## src/rtl/serial_subtractor.sv

```systemverilog
// Bit-serial subtractor: D = A - B - Bin, one full-subtractor step per clock, LSB first.
// A start/busy/done handshake frames each WIDTH-cycle operation, and the result flags are held between completions.
module serial_subtractor #(
    parameter int WIDTH = 4
) (
    input  logic             clk,
    input  logic             rst,
    input  logic             start,
    input  logic [WIDTH-1:0] A,
    input  logic [WIDTH-1:0] B,
    input  logic             Bin,
    output logic             busy,
    output logic             done,
    output logic [WIDTH-1:0] D,
    output logic             Bout,
    output logic             V,
    output logic             Z
);

    localparam int CNT_W = $clog2(WIDTH) + 1;
    localparam logic [CNT_W-1:0] CNT_LAST = CNT_W'(WIDTH - 1);

    localparam logic [1:0] S_IDLE  = 2'd0;
    localparam logic [1:0] S_SHIFT = 2'd1;
    localparam logic [1:0] S_DONE  = 2'd2;

    logic [1:0]       state_q, state_d;
    logic [WIDTH-1:0] a_sh_q, a_sh_d;
    logic [WIDTH-1:0] b_sh_q, b_sh_d;
    logic [WIDTH-1:0] r_q, r_d;
    logic             bor_q, bor_d;
    logic [CNT_W-1:0] cnt_q, cnt_d;
    logic [WIDTH-1:0] d_q, d_d;
    logic             bout_q, bout_d;
    logic             v_q, v_d;
    logic             z_q, z_d;

    logic             diff_bit;
    logic             bor_next;
    logic [WIDTH-1:0] r_next;

    // One full-subtractor cell working on the current LSBs.
    assign diff_bit = a_sh_q[0] ^ b_sh_q[0] ^ bor_q;
    assign bor_next = (~a_sh_q[0] & b_sh_q[0]) | (~(a_sh_q[0] ^ b_sh_q[0]) & bor_q);
    assign r_next   = {diff_bit, r_q[WIDTH-1:1]};

    always_comb begin
        state_d = state_q;
        a_sh_d  = a_sh_q;
        b_sh_d  = b_sh_q;
        r_d     = r_q;
        bor_d   = bor_q;
        cnt_d   = cnt_q;
        d_d     = d_q;
        bout_d  = bout_q;
        v_d     = v_q;
        z_d     = z_q;
        case (state_q)
            S_IDLE: begin
                if (start) begin
                    a_sh_d  = A;
                    b_sh_d  = B;
                    bor_d   = Bin;
                    cnt_d   = '0;
                    state_d = S_SHIFT;
                end
            end
            S_SHIFT: begin
                a_sh_d = a_sh_q >> 1;
                b_sh_d = b_sh_q >> 1;
                r_d    = r_next;
                bor_d  = bor_next;
                cnt_d  = cnt_q + 1'b1;
                if (cnt_q == CNT_LAST) begin
                    // On the MSB step bor_q is the borrow into the sign cell.
                    d_d     = r_next;
                    bout_d  = bor_next;
                    v_d     = bor_q ^ bor_next;
                    z_d     = (r_next == '0);
                    state_d = S_DONE;
                end
            end
            S_DONE: begin
                state_d = S_IDLE;
            end
            default: begin
                state_d = S_IDLE;
            end
        endcase
    end

    always_ff @(posedge clk or posedge rst) begin
        if (rst) begin
            state_q <= S_IDLE;
            a_sh_q  <= '0;
            b_sh_q  <= '0;
            r_q     <= '0;
            bor_q   <= 1'b0;
            cnt_q   <= '0;
            d_q     <= '0;
            bout_q  <= 1'b0;
            v_q     <= 1'b0;
            z_q     <= 1'b0;
        end else begin
            state_q <= state_d;
            a_sh_q  <= a_sh_d;
            b_sh_q  <= b_sh_d;
            r_q     <= r_d;
            bor_q   <= bor_d;
            cnt_q   <= cnt_d;
            d_q     <= d_d;
            bout_q  <= bout_d;
            v_q     <= v_d;
            z_q     <= z_d;
        end
    end

    assign busy = (state_q == S_SHIFT);
    assign done = (state_q == S_DONE);
    assign D    = d_q;
    assign Bout = bout_q;
    assign V    = v_q;
    assign Z    = z_q;

endmodule

```

## config.mk

```make
export PLATFORM = ihp-sg13g2
export DESIGN_NAME = serial_subtractor
export DESIGN_NICKNAME = d
export VERILOG_FILES = /design/src/rtl/serial_subtractor.sv
export SDC_FILE = /design/constraint.sdc
export NUM_CORES = 1
export LEC_CHECK = 0
export ABC_AREA = 1
export BUFFER_PORTS_ARGS = -buffer_cell sg13g2_buf_2
export CELL_PAD_IN_SITES_DETAIL_PLACEMENT = 1
export CELL_PAD_IN_SITES_GLOBAL_PLACEMENT = 1
export CORE_MARGIN = 20
export CORE_UTILIZATION = 43
export CTS_CLUSTER_SIZE = 7
export DETAILED_ROUTE_END_ITERATION = 12
export PLACE_DENSITY = 0.9
export SLEW_MARGIN = 20
export SYNTH_ARGS = -nofsm -noshare
export SYNTH_HDL_FRONTEND = slang
export SYNTH_SLANG_ARGS = --single-unit
export TNS_END_PERCENT = 10
```

## constraint.sdc

```tcl
create_clock -name clk -period 0.91 [get_ports clk]
set_input_delay 0.0455 -clock clk [delete_from_list [all_inputs] [get_ports clk]]
set_output_delay 0.0455 -clock clk [all_outputs]
set_load 0.01 [all_outputs]
```

# Yosys cells after proc, flatten, opt, wreduce, memory -nomap -nowiden
# Index checks and enable logic that the tools add are counted.
totals:
  register_bits: 25
  romBits: 0
  inputBits: 12
  latchBits: 0
  mem_count: 0
  ramBits: 0
  output_inout_bits: 9
op_classes:
  n_mux: 11
  addsub: 1
  n_reduce_logical: 6
  n_div: 0
  eq_ne: 5
  shift: 0
  multipliers: 0
  bitwise_logic: 8
  order_cmp: 0
op_table:
  columns: ["cell", "count"]
  rows:
  - ["$pmux 4 s2", 2]
  - ["$mux 4", 2]
  - ["$pmux 3 s2", 1]
  - ["$reduce_and 2->1", 3]
  - ["$logic_not 4->1", 1]
  - ["$mux 2", 2]
  - ["$pmux 2 s2", 1]
  - ["$add 3x1->3 const B", 1]
  - ["$eq 3x2->1 const B", 1]
  - ["$mux 3", 1]
  - ["$xor 1x1->1", 3]
  - ["$and 1x1->1", 2]
  - ["$eq 2x1->1 const B", 1]
  - ["$eq 2x2->1 const B", 1]
  - ["$logic_not 2->1", 1]
  - ["$ne 2x1->1 const B", 1]
  - ["$ne 2x2->1 const B", 1]
  - ["$not 1->1", 2]
  - ["$pmux 1 s2", 1]
  - ["$reduce_bool 2->1", 1]
  - ["$mux 1", 1]
  - ["$or 1x1->1", 1]

# Longest topological paths before layout
# Gate-level depths: netlist of the first run.
logic_depth:
  word_depth: 5
  ltp_mapped: 7
  ltp_nobuf: 7

# Least setup slack after synthesis of the first run
# OpenSTA, ideal clock, no wires.
synth_timing:
  path_kind: "reg-to-reg"
  start: "register state_q[0]"
  end: "register d_q[2], in the netlist D[2]"
  stages_incl_launch_ff: 5
  required_time_ns: 0.792
  t_arrival_ns: 0.681
  n_path_buf: 0
  setup_slack_ns: 0.111
  setup_time_ns: 0.118
  path_cell_list: "dfrbpq_1 > nand2_2 > inv_4 > nand2_2 > mux2_1"
synth_via:
  elab_chain_cells: 2
synth_rtl:
  columns: ["item", "line", "rtl"]
  rows:
  - ["start: declaration", "27", "logic [1:0] state_q, state_d;"]
  - ["start signal: assignment", "105", "state_q <= state_d;"]
  - ["$eq 2x1->1", "58", "case (state_q)"]
  - ["$reduce_and 2->1 (no line)", null, null]
  - ["end signal: assignment", "100", "d_q <= '0;"]
  - ["end signal: assignment", "111", "d_q <= d_d;"]
  - ["end: declaration", "33", "logic [WIDTH-1:0] d_q, d_d;"]
# No other way between the ends.
# A chain may end at the register's enable or synchronous reset.

# Worst setup path after layout of the first run
layout_timing:
  start: "register state_q[0]"
  end: "register v_q, in the netlist V"
layout_via:
  elab_chain_cells: 2
layout_rtl:
  columns: ["item", "line", "rtl"]
  rows:
  - ["$eq 2x1->1", "58", null]
  - ["$reduce_and 2->1 (no line)", null, null]
  - ["end signal: assignment", "113", "v_q <= v_d;"]
  - ["end: declaration", "35", "logic v_q, v_d;"]
# No other way between the ends.

==> results of run 1 <==
-- cells in the final DEF, fill, tap and decap left out, drive strengths merged, types with 3 or more instances in the layout --
| cell | netlist | routed |
|---|---|---|
| nor2 | 8 | 8 |
| inv | 21 | 21 |
| a22oi | 7 | 7 |
| o21ai | 14 | 14 |
| dfrbpq | 24 | 24 |
| buf | 2 | 36 |
| nand2 | 19 | 19 |
| nor2b | 3 | 3 |
| a21oi | 10 | 10 |
-- cells in the mapped netlist --
library cell   n
dfrbpq_1      24
mux2_1         1
nand2b_1       1
inv_1         18
inv_4          3
nor2b_2        1
a22oi_1        7
nand2_1       17
o21ai_1       14
nor2b_1        2
nor3_2         1
xnor2_1        2
buf_2          2
nand3_1        1
nor2_1         8
a21oi_1       10
nand2_2        2
-- path summary, 6_finish.rpt --
check | start | endpoint | slack, ps
max in group asynchronous | rst | D[2]$_DFFE_PP0P_ | 500
hold / removal | A[3] | a_sh_q[3]$_DFFE_PP0P_ | 10
setup / recovery | state_q[0]$_DFFE_PP0P_ | V$_DFFE_PP0P_ | 60
hold reg to reg | Z$_DFFE_PP0P_ | Z$_DFFE_PP0P_ | 300
min in group asynchronous | rst | bor_q$_DFFE_PP0P_ | 190
setup reg to reg | state_q[0]$_DFFE_PP0P_ | V$_DFFE_PP0P_ | 60
-- flip-flops by register name, summed over array words and instances, names as in the netlist --
register and flops:
D 4, bor_q 1, b_sh_q 4, r_q 3, state_q 2, Bout 1
a_sh_q 4, Z 1, cnt_q 3, V 1
-- final cells by class --
cell class                 count  area [um^2]  area share
inverter                      21          131      0.0573
multi-input combinational     67          617       0.270
clock buffer                   5         45.4      0.0199
timing repair buffer          33          308       0.135
sequential                    24         1180       0.517
-- stage by stage --
stage | cell area (um^2) | util | worst slack (ps) | setup TNS (ps)
6_report | 2280 | 0.532 | 62.6 | 0
5_1_grt | 2280 | 0.532 | -9.58 | -9.58
3_5_place_dp | 2160 | 0.504 | -39.2 | -128
2_1_floorplan | 1930 | - | 111 | 0
4_1_cts | 2240 | 0.521 | 21.2 | 0
3_3_place_gp | 2160 | 0.504 | 48.6 | 0
-- cell families after synthesis --
group                     count (synthesis)  synth area share
buffers and inverters                    23            0.0769
muxes                                     1           0.00938
DFF                                      24             0.608
AOI/OAI and AO/OA                        31             0.152
and+or+nand+nor                          33             0.139
xor gates and xnor gates                  2            0.0150
-- routing by layer --
metal   vias to the layer above  GRT usage  wire (um)
Metal5                        -          0          0
Metal4                        0          0          7
Metal3                        2     0.0761       1560
Metal2                      368      0.124       2070
Metal1                      462          -          -
-- critical path, delay by kind of cell, from the launching register on --
family	cells	cell delay, ps
and+or+nand+nor	4	300
DFF	1	240
buffers and inverters	2	180
-- power groups by stage --
stage	sequential [mW]	combinational (mW)	clock, mW
2_1_floorplan	2.27	0.717	0
3_5_place_dp	2.30	1.11	0
4_1_cts	2.27	1.14	0.328
5_1_grt	2.32	1.31	0.368
6_report	2.28	1.16	0.323
3_3_place_gp	2.27	1.05	0
-- timing repair --
action,4_1_cts,5_1_grt
setup buffers,1,2
hold endpoints to repair,1,1
hold buffers,1,1
gates cloned,0,0
setup endpoints to repair,8,9
gates resized for setup,3,4
pin swaps,1,0
==> flow_summary_export.csv, run 1 <==
group,metric,value,unit
global_route,grt_overflow,0,
placed_design,hpwl,2850,um
placed_design,placed_cells,140,
global_route,antenna_found_initial,0,
worst_setup_path,path_cells,"nand2_2 -> inv_4 -> nand2_2 -> buf_1 -> nor3_2 -> nand2b_1",
route,drt_first_pass_iters,4,
worst_setup_path,cpMostUsedCell,"nand2_2",
sta,slew_violations,0,
global_route,grt_max_degree,9,
worst_setup_path,cp_data_required_time,990,ps
min_path,hold_depth,3,
worst_setup_path,max_stage_delay,240,ps
synthesis,synth.distinct_cells,17,
clocking,tritoncts,"built",
power,power_density,1650,nW/um^2
route,detail_route.wirelength,3640,um
power,p_int,2.68,mW
power,seqPwrFrac,0.606,
sta,holdWs,13.7,ps
synthesis,synth_area_leaders,"dfrbpq_1 61%, o21ai_1 6.6%, nand2_1 6.4%, inv_1 5.1%, a21oi_1 4.7%",
power,swShare,0.288,
power,total_power,3.76,mW
power,switchingPower,1.08,mW
route,avgRoutedWirePerCell,24.2,um
sta,setup_viol_count_final,0,
min_path,hold_path_class,"in2reg",
sta,worstMarginPinSlew,187,ps
sta,fmax,1180,MHz
worst_setup_path,startpoint_type,"register",
clocking,clkTransAtPathRegs,70,ps
route,postRouteAntennaNets,0,
route,viasPerCell,5.55,
worst_setup_path,reg2regPathDepth,6,
synthesis,syn-num-nets,126,
synthesis,ys_ff_latch,24,
floorplanning,die_h,107,um
floorplanning,taps,0,
worst_setup_path,crit_arrival,930,ps
clocking,clkSinkCount,24,
floorplanning,num_rows,17,
worst_setup_path,cp-end-kind,"register",
finish,layoutNonFillerInstCount,150,
sta,finalHoldViolCount,0,
sta,max_slew_margin,0.926,
sta,period_share,0.931,
global_route,grt_pass1_vias,908,
sta,min_period,847,ps
clocking,cts.path.max_buffers,2,
finish,n_antenna_cell,0,
worst_setup_path,cp_max_fo,8,
floorplanning,core_area,4290,um^2
power,ir_worst_vdd,15.2,mV
synthesis,yosysSeqAreaShare,0.608,
flow_run,max-cap-violations,0,
finish,n_fill_cell,304,
status,outcome,"finished clean",
power,clock_power_share,0.086,
sta,fin_skew,12.7,ps
synthesis,syn_area,1930,um^2
sta,rsz0062_at_grt,"yes",
synthesis,postSynthAreaPerCell,17.0,um^2
synthesis,synth.top_cell.area_share,0.608,
route,vias,832,
clocking,htreeDepth,2,
worst_setup_path,crit_slowest_cell,"dfrbpq_2",
floorplanning,initial_core_util,0.451,
clocking,clk_latency,210,ps
worst_setup_path,worstSetupPathType,"reg2reg",
finish,nets,164,
route,drc,0,
floorplanning,die_w,107,um
clocking,cts_root_buf,"buf_2",
synthesis,yosysWarningCount,1,
power,p_leak,120,nW
floorplanning,design.die.area,11500,um^2
synthesis,yosysTopAreaCell,"dfrbpq_1",
synthesis,synth_cells,114,
finish,synthToLayoutAreaGrowth,17.9,%
clocking,cts_made_buffers,5,
floorplanning,ioPinCount,21,
placed_design,place.gp.congestion,0.526,
route,drt_iter0_drc,35,
placed_design,port-buffer-count,20,
finish,drive_gt1_frac,0.273,
global_route,grtUsageTotal,0.0486,
global_route,grt_pass1_wl,5820,um
sta,fanout_violations,0,
power,combPwrFrac,0.308,
(Power assumes the default switching activity.)
==> inputs of run 2 (changes only) <==
--- a/config.mk
+++ b/config.mk
@@ -7,10 +7,10 @@
 export LEC_CHECK = 0
 export ABC_AREA = 1
 export BUFFER_PORTS_ARGS = -buffer_cell sg13g2_buf_2
-export CELL_PAD_IN_SITES_DETAIL_PLACEMENT = 1
-export CELL_PAD_IN_SITES_GLOBAL_PLACEMENT = 1
+export CELL_PAD_IN_SITES_DETAIL_PLACEMENT = 2
+export CELL_PAD_IN_SITES_GLOBAL_PLACEMENT = 2
 export CORE_MARGIN = 20
-export CORE_UTILIZATION = 43
+export CORE_UTILIZATION = 36
 export CTS_CLUSTER_SIZE = 7
 export DETAILED_ROUTE_END_ITERATION = 12
 export PLACE_DENSITY = 0.9
==> constraint.sdc (replaced) <==
create_clock -name clk -period 0.8 [get_ports clk]
set_input_delay 0.04 -clock clk [delete_from_list [all_inputs] [get_ports clk]]
set_output_delay 0.04 -clock clk [all_outputs]
set_load 0.01 [all_outputs]
==> run 2 against run 1 <==
- cell area up 3.4%
- via count up 4.6%
- worst setup slack worse by 60 ps
- total power up 24%
- critical endpoint is now D[3]$_DFFE_PP0P_
- largest cell class unchanged
==> flow_summary_export.csv, run 2 (synthesized netlist as in run 1, its figures left out) <==
group,metric,value,unit
status,outcome,"finished clean",
worst_setup_path,cp-end-kind,"register",
sta,fin_skew,2.56,ps
global_route,grt_max_degree,9,
clocking,clkSinkCount,24,
min_path,hold_path_class,"in2reg",
finish,final_cell_mix,"21 x buf_2, 20 x dfrbpq_1, 17 x inv_1",
min_path,hold_depth,3,
floorplanning,num_rows,18,
route,viasPerCell,5.69,
floorplanning,initial_core_util,0.390,
global_route,grt_overflow,0,
sta,setup_slack,3.05,ps
min_path,min_to,"a_sh_q[3]$_DFFE_PP0P_",
floorplanning,taps,0,
clocking,clkTransAtPathRegs,40,ps
route,drt_first_pass_iters,4,
sta,finalHoldViolCount,0,
sta,worstMarginPinSlew,208,ps
route,wirelength_metal2,2290,um
route,avgRoutedWirePerCell,25.4,um
sta,tns,0,ps
route,postRouteAntennaNets,0,
power,power_density,1970,nW/um^2
placed_design,place.gp.congestion,0.506,
finish,n_antenna_cell,0,
placed_design,pre_cts_ws,-27.3,ps
placed_design,port-buffer-count,20,
floorplanning,ioPinCount,21,
sta,fanout_violations,0,
floorplanning,design.die.area,12800,um^2
clocking,htreeDepth,2,
worst_setup_path,crit_arrival,870,ps
route,vias,870,
placed_design,hpwl,3080,um
worst_setup_path,r2r_setup_slack,3,ps
sta,period_share,0.996,
finish,synthToLayoutAreaGrowth,22.0,%
sta,max_slew_margin,0.917,
route,wl_metal4,24,um
clocking,cts_made_buffers,5,
global_route,grtUsageTotal,0.0455,
worst_setup_path,worstSetupPathType,"reg2reg",
clocking,clk_latency,190,ps
floorplanning,die_h,113,um
sta,fmax,1250,MHz
worst_setup_path,cp_data_required_time,870,ps
worst_setup_path,reg2regPathDepth,7,
global_route,grt_pass1_wl,6110,um
min_path,hp-start,"A[3]",
placed_design,placed_area,2210,um^2
clocking,hold_buffers,0,
power,p_leak,170,nW
clocking,cts_root_buf,"buf_4",
floorplanning,core_area,4960,um^2
worst_setup_path,r2r-end,"D[3]$_DFFE_PP0P_",
worst_setup_path,r2r_start,"cnt_q[2]$_DFFE_PP0P_",
sta,min_period,797,ps
sta,rsz0062_at_grt,"yes",
finish,fin_area,2360,um^2
floorplanning,die_w,113,um
sta,setup_viol_count_final,0,
power,total_power,4.66,mW
sta,holdWs,17.2,ps
sta,slew_violations,0,
worst_setup_path,startpoint_type,"register",
power,ir_worst_vdd,14.1,mV
global_route,antenna_found_initial,0,
route,metal3_length,1570,um
clocking,cts.path.max_buffers,2,
finish,final_common_cell,"buf_2",
finish,nets,167,
route,drc,0,
clocking,tritoncts,"built",
route,drt_iter0_drc,23,
global_route,grt_pass1_vias,963,
finish,drive_gt1_frac,0.294,
flow_run,max-cap-violations,0,
worst_setup_path,cp_max_fo,5,
route,detail_route.wirelength,3890,um
[run 2: cell count changes in the layout (fill, tap and decap cells not counted), moves of 2 or more]
cell           before  now
buf_8               0    2
dfrbpq_2            2    4
buf_4               1    8
buf_1               6   10
dlygate4sd3_1       2    0
dfrbpq_1           22   20
buf_2              29   21
[run 2: power breakdown]
group | switching (mW) | internal, mW | total, mW
registers | 0.207 | 2.39 | 2.59
clock network | 0.247 | 0.230 | 0.477
logic | 0.882 | 0.701 | 1.58
[run 2: area by class of cell]
type                            instances  area, um^2
Inverter                               21         132
Timing Repair Buffer                   36         354
Fill cell                             340        2610
Clock buffer                            5        72.6
Multi-Input combinational cell         67         617
Sequential cell                        24        1180
[run 2: worst max-delay path, cell delays in order (launching register included)]
cell	delay, ps
dfrbpq_1	180
inv_1	50
nor2b_2	140
nand2_2	90
buf_4	90
inv_4	30
nor2_1	30
a21oi_1	60
[run 2: metal layers]
metal	part of all wire	vias up	global-route usage
Metal5	0	-	0
Metal4	0.0062	0	0
Metal3	0.40	5	0.0641
Metal2	0.59	402	0.126
Metal1	-	463	-
[run 2: stage by stage]
step	utilization	cells
2_1_floorplan	-	114
3_3_place_gp	0.445	145
3_5_place_dp	0.445	145
4_1_cts	0.466	151
5_1_grt	0.475	153
6_report	0.475	153
[run 2: what timing repair did]
item / in CTS / in global routing
setup buffers: 1 / 2
setup endpoints to repair: 11 / 19
gates cloned: 0 / 0
pin swaps: 1 / 3
resized for setup: 6 / 6
[run 2: worst max path at each step]
stage / start / end / slack (ps) / cells past startpoint
floorplan: state_q[0]$_DFFE_PP0P_ / D[2]$_DFFE_PP0P_ / 0.6 / 4
global placement: state_q[0]$_DFFE_PP0P_ / bor_q$_DFFE_PP0P_ / 10 / 6
detailed placement: state_q[1]$_DFFE_PP0P_ / bor_q$_DFFE_PP0P_ / -30 / 7
CTS: state_q[1]$_DFFE_PP0P_ / D[3]$_DFFE_PP0P_ / -7 / 8
global route: state_q[1]$_DFFE_PP0P_ / D[3]$_DFFE_PP0P_ / -50 / 8
finish: cnt_q[2]$_DFFE_PP0P_ / D[3]$_DFFE_PP0P_ / 3 / 7
==> inputs of run 3 (changes only) <==
--- a/config.mk
+++ b/config.mk
@@ -13,6 +13,7 @@
 export CORE_UTILIZATION = 36
 export CTS_CLUSTER_SIZE = 7
 export DETAILED_ROUTE_END_ITERATION = 12
+export MAX_ROUTING_LAYER = Metal4
 export PLACE_DENSITY = 0.9
 export SLEW_MARGIN = 20
 export SYNTH_ARGS = -nofsm -noshare
==> run 3 against run 2 <==
- clock-buffer cell count unchanged
- clock skew about the same
- sequential power about the same
- via count decreased by 1.1%
- combinational power about the same
- largest cell class unchanged
- clock power increased by 0.8%
- critical endpoint unchanged
==> flow_summary_export.csv, run 3 (synthesized netlist as in run 1, its figures left out) <==
group,metric,value,unit
worst_setup_path,cp_max_fo,5,
route,detail_route.wirelength,3880,um
floorplanning,num_rows,18,
finish,utilization,0.475,
placed_design,place.gp.congestion,0.626,
flow_run,max-cap-violations,0,
worst_setup_path,r2r_setup_slack,6,ps
worst_setup_path,r2r_start,"cnt_q[2]$_DFFE_PP0P_",
floorplanning,design.die.area,12800,um^2
route,drt_iter0_drc,38,
worst_setup_path,cp_data_required_time,870,ps
clocking,cts.path.max_buffers,2,
floorplanning,die_h,113,um
worst_setup_path,crit_arrival,860,ps
power,p_leak,170,nW
global_route,grtUsageTotal,0.0638,
global_route,grt_overflow,0,
worst_setup_path,cp-end-kind,"register",
min_path,min_to,"a_sh_q[3]$_DFFE_PP0P_",
clocking,hold_buffers,0,
sta,min_period,794,ps
route,postRouteAntennaNets,0,
clocking,tritoncts,"built",
global_route,grt_pass1_vias,956,
placed_design,placed_area,2210,um^2
clocking,cts_made_buffers,5,
sta,period_share,0.993,
sta,worstMarginPinSlew,205,ps
sta,finalHoldViolCount,0,
route,metal3_length,1530,um
floorplanning,taps,0,
power,ir_worst_vdd,13.9,mV
route,drc,0,
finish,final_cell_mix,"21 x buf_2, 20 x dfrbpq_1, 17 x inv_1",
finish,n_antenna_cell,0,
global_route,grt_max_degree,9,
finish,drive_gt1_frac,0.294,
sta,fin_skew,2.71,ps
status,outcome,"finished clean",
sta,rsz0062_at_grt,"yes",
sta,fanout_violations,0,
sta,max_slew_margin,0.918,
route,drt_first_pass_iters,3,
min_path,hp-start,"A[3]",
clocking,clk_latency,190,ps
floorplanning,initial_core_util,0.390,
sta,setup_viol_count_final,0,
worst_setup_path,worstSetupPathType,"reg2reg",
route,wl_metal4,25,um
floorplanning,core_area,4960,um^2
clocking,htreeDepth,2,
route,avgRoutedWirePerCell,25.3,um
min_path,hold_path_class,"in2reg",
worst_setup_path,startpoint_type,"register",
power,total_power,4.65,mW
sta,slew_violations,0,
worst_setup_path,reg2regPathDepth,7,
global_route,grt_pass1_wl,6160,um
finish,synthToLayoutAreaGrowth,22.0,%
worst_setup_path,r2r-end,"D[3]$_DFFE_PP0P_",
finish,fin_area,2360,um^2
power,power_density,1970,nW/um^2
route,vias,860,
placed_design,hpwl,3080,um
clocking,clkSinkCount,24,
sta,fmax,1260,MHz
clocking,cts_root_buf,"buf_4",
clocking,clkTransAtPathRegs,40,ps
min_path,hold_depth,3,
route,viasPerCell,5.62,
route,wirelength_metal2,2320,um
floorplanning,ioPinCount,21,
placed_design,pre_cts_ws,-27.3,ps
sta,setup_slack,5.75,ps
placed_design,port-buffer-count,20,
global_route,antenna_found_initial,0,
finish,final_common_cell,"buf_2",
finish,nets,167,
floorplanning,die_w,113,um
run 3: worst max path at each step:
stage	start	endpoint	slack [ps]	cells past startpoint
floorplan	state_q[0]$_DFFE_PP0P_	D[2]$_DFFE_PP0P_	0.6	4
global placement	state_q[0]$_DFFE_PP0P_	bor_q$_DFFE_PP0P_	10	6
detailed placement	state_q[1]$_DFFE_PP0P_	bor_q$_DFFE_PP0P_	-30	7
CTS	state_q[1]$_DFFE_PP0P_	D[3]$_DFFE_PP0P_	-7	8
global route	cnt_q[1]$_DFFE_PP0P_	D[3]$_DFFE_PP0P_	-50	7
finish	cnt_q[2]$_DFFE_PP0P_	D[3]$_DFFE_PP0P_	6	7
run 3: timing repair:
item	in CTS	in global routing
gates resized for setup	6	6
setup buffers	1	2
setup endpoints to repair	11	19
pin swaps	1	3
run 3: power by group:
group	switching (mW)	internal, mW
Clock	0.251	0.230
Sequential	0.207	2.39
Combinational	0.877	0.701
run 3: routing by layer:
| metal | share of wire | vias up | global-route usage |
|---|---|---|---|
| Metal1 | - | 463 | - |
| Metal2 | 0.60 | 393 | 0.128 |
| Metal3 | 0.39 | 4 | 0.0633 |
| Metal4 | 0.0064 | 0 | 0 |
| Metal5 | 0 | - | - |
run 3: cell type report:
type	instances	area (um^2)
fillers	340	2610
flip-flops and latches	24	1180
multi-input cells	67	617
repair buffers	36	354
inverters	21	132
clock buffers	5	72.6
run 3: critical path, cell delays in order, from the launching register on:
cell	delay, ps
dfrbpq_1	170
inv_1	50
nor2b_2	140
nand2_2	90
buf_4	90
inv_4	30
nor2_1	30
a21oi_1	60
run 3: stage by stage:
step	hold WS [ps]	setup TNS, ps	instances
CTS	12.3	-7.09	151
finish	14.9	0	153
floorplan	150	0	114
global route	23.3	-469	153
detailed placement	220	-40.9	145
global placement	215	0	145
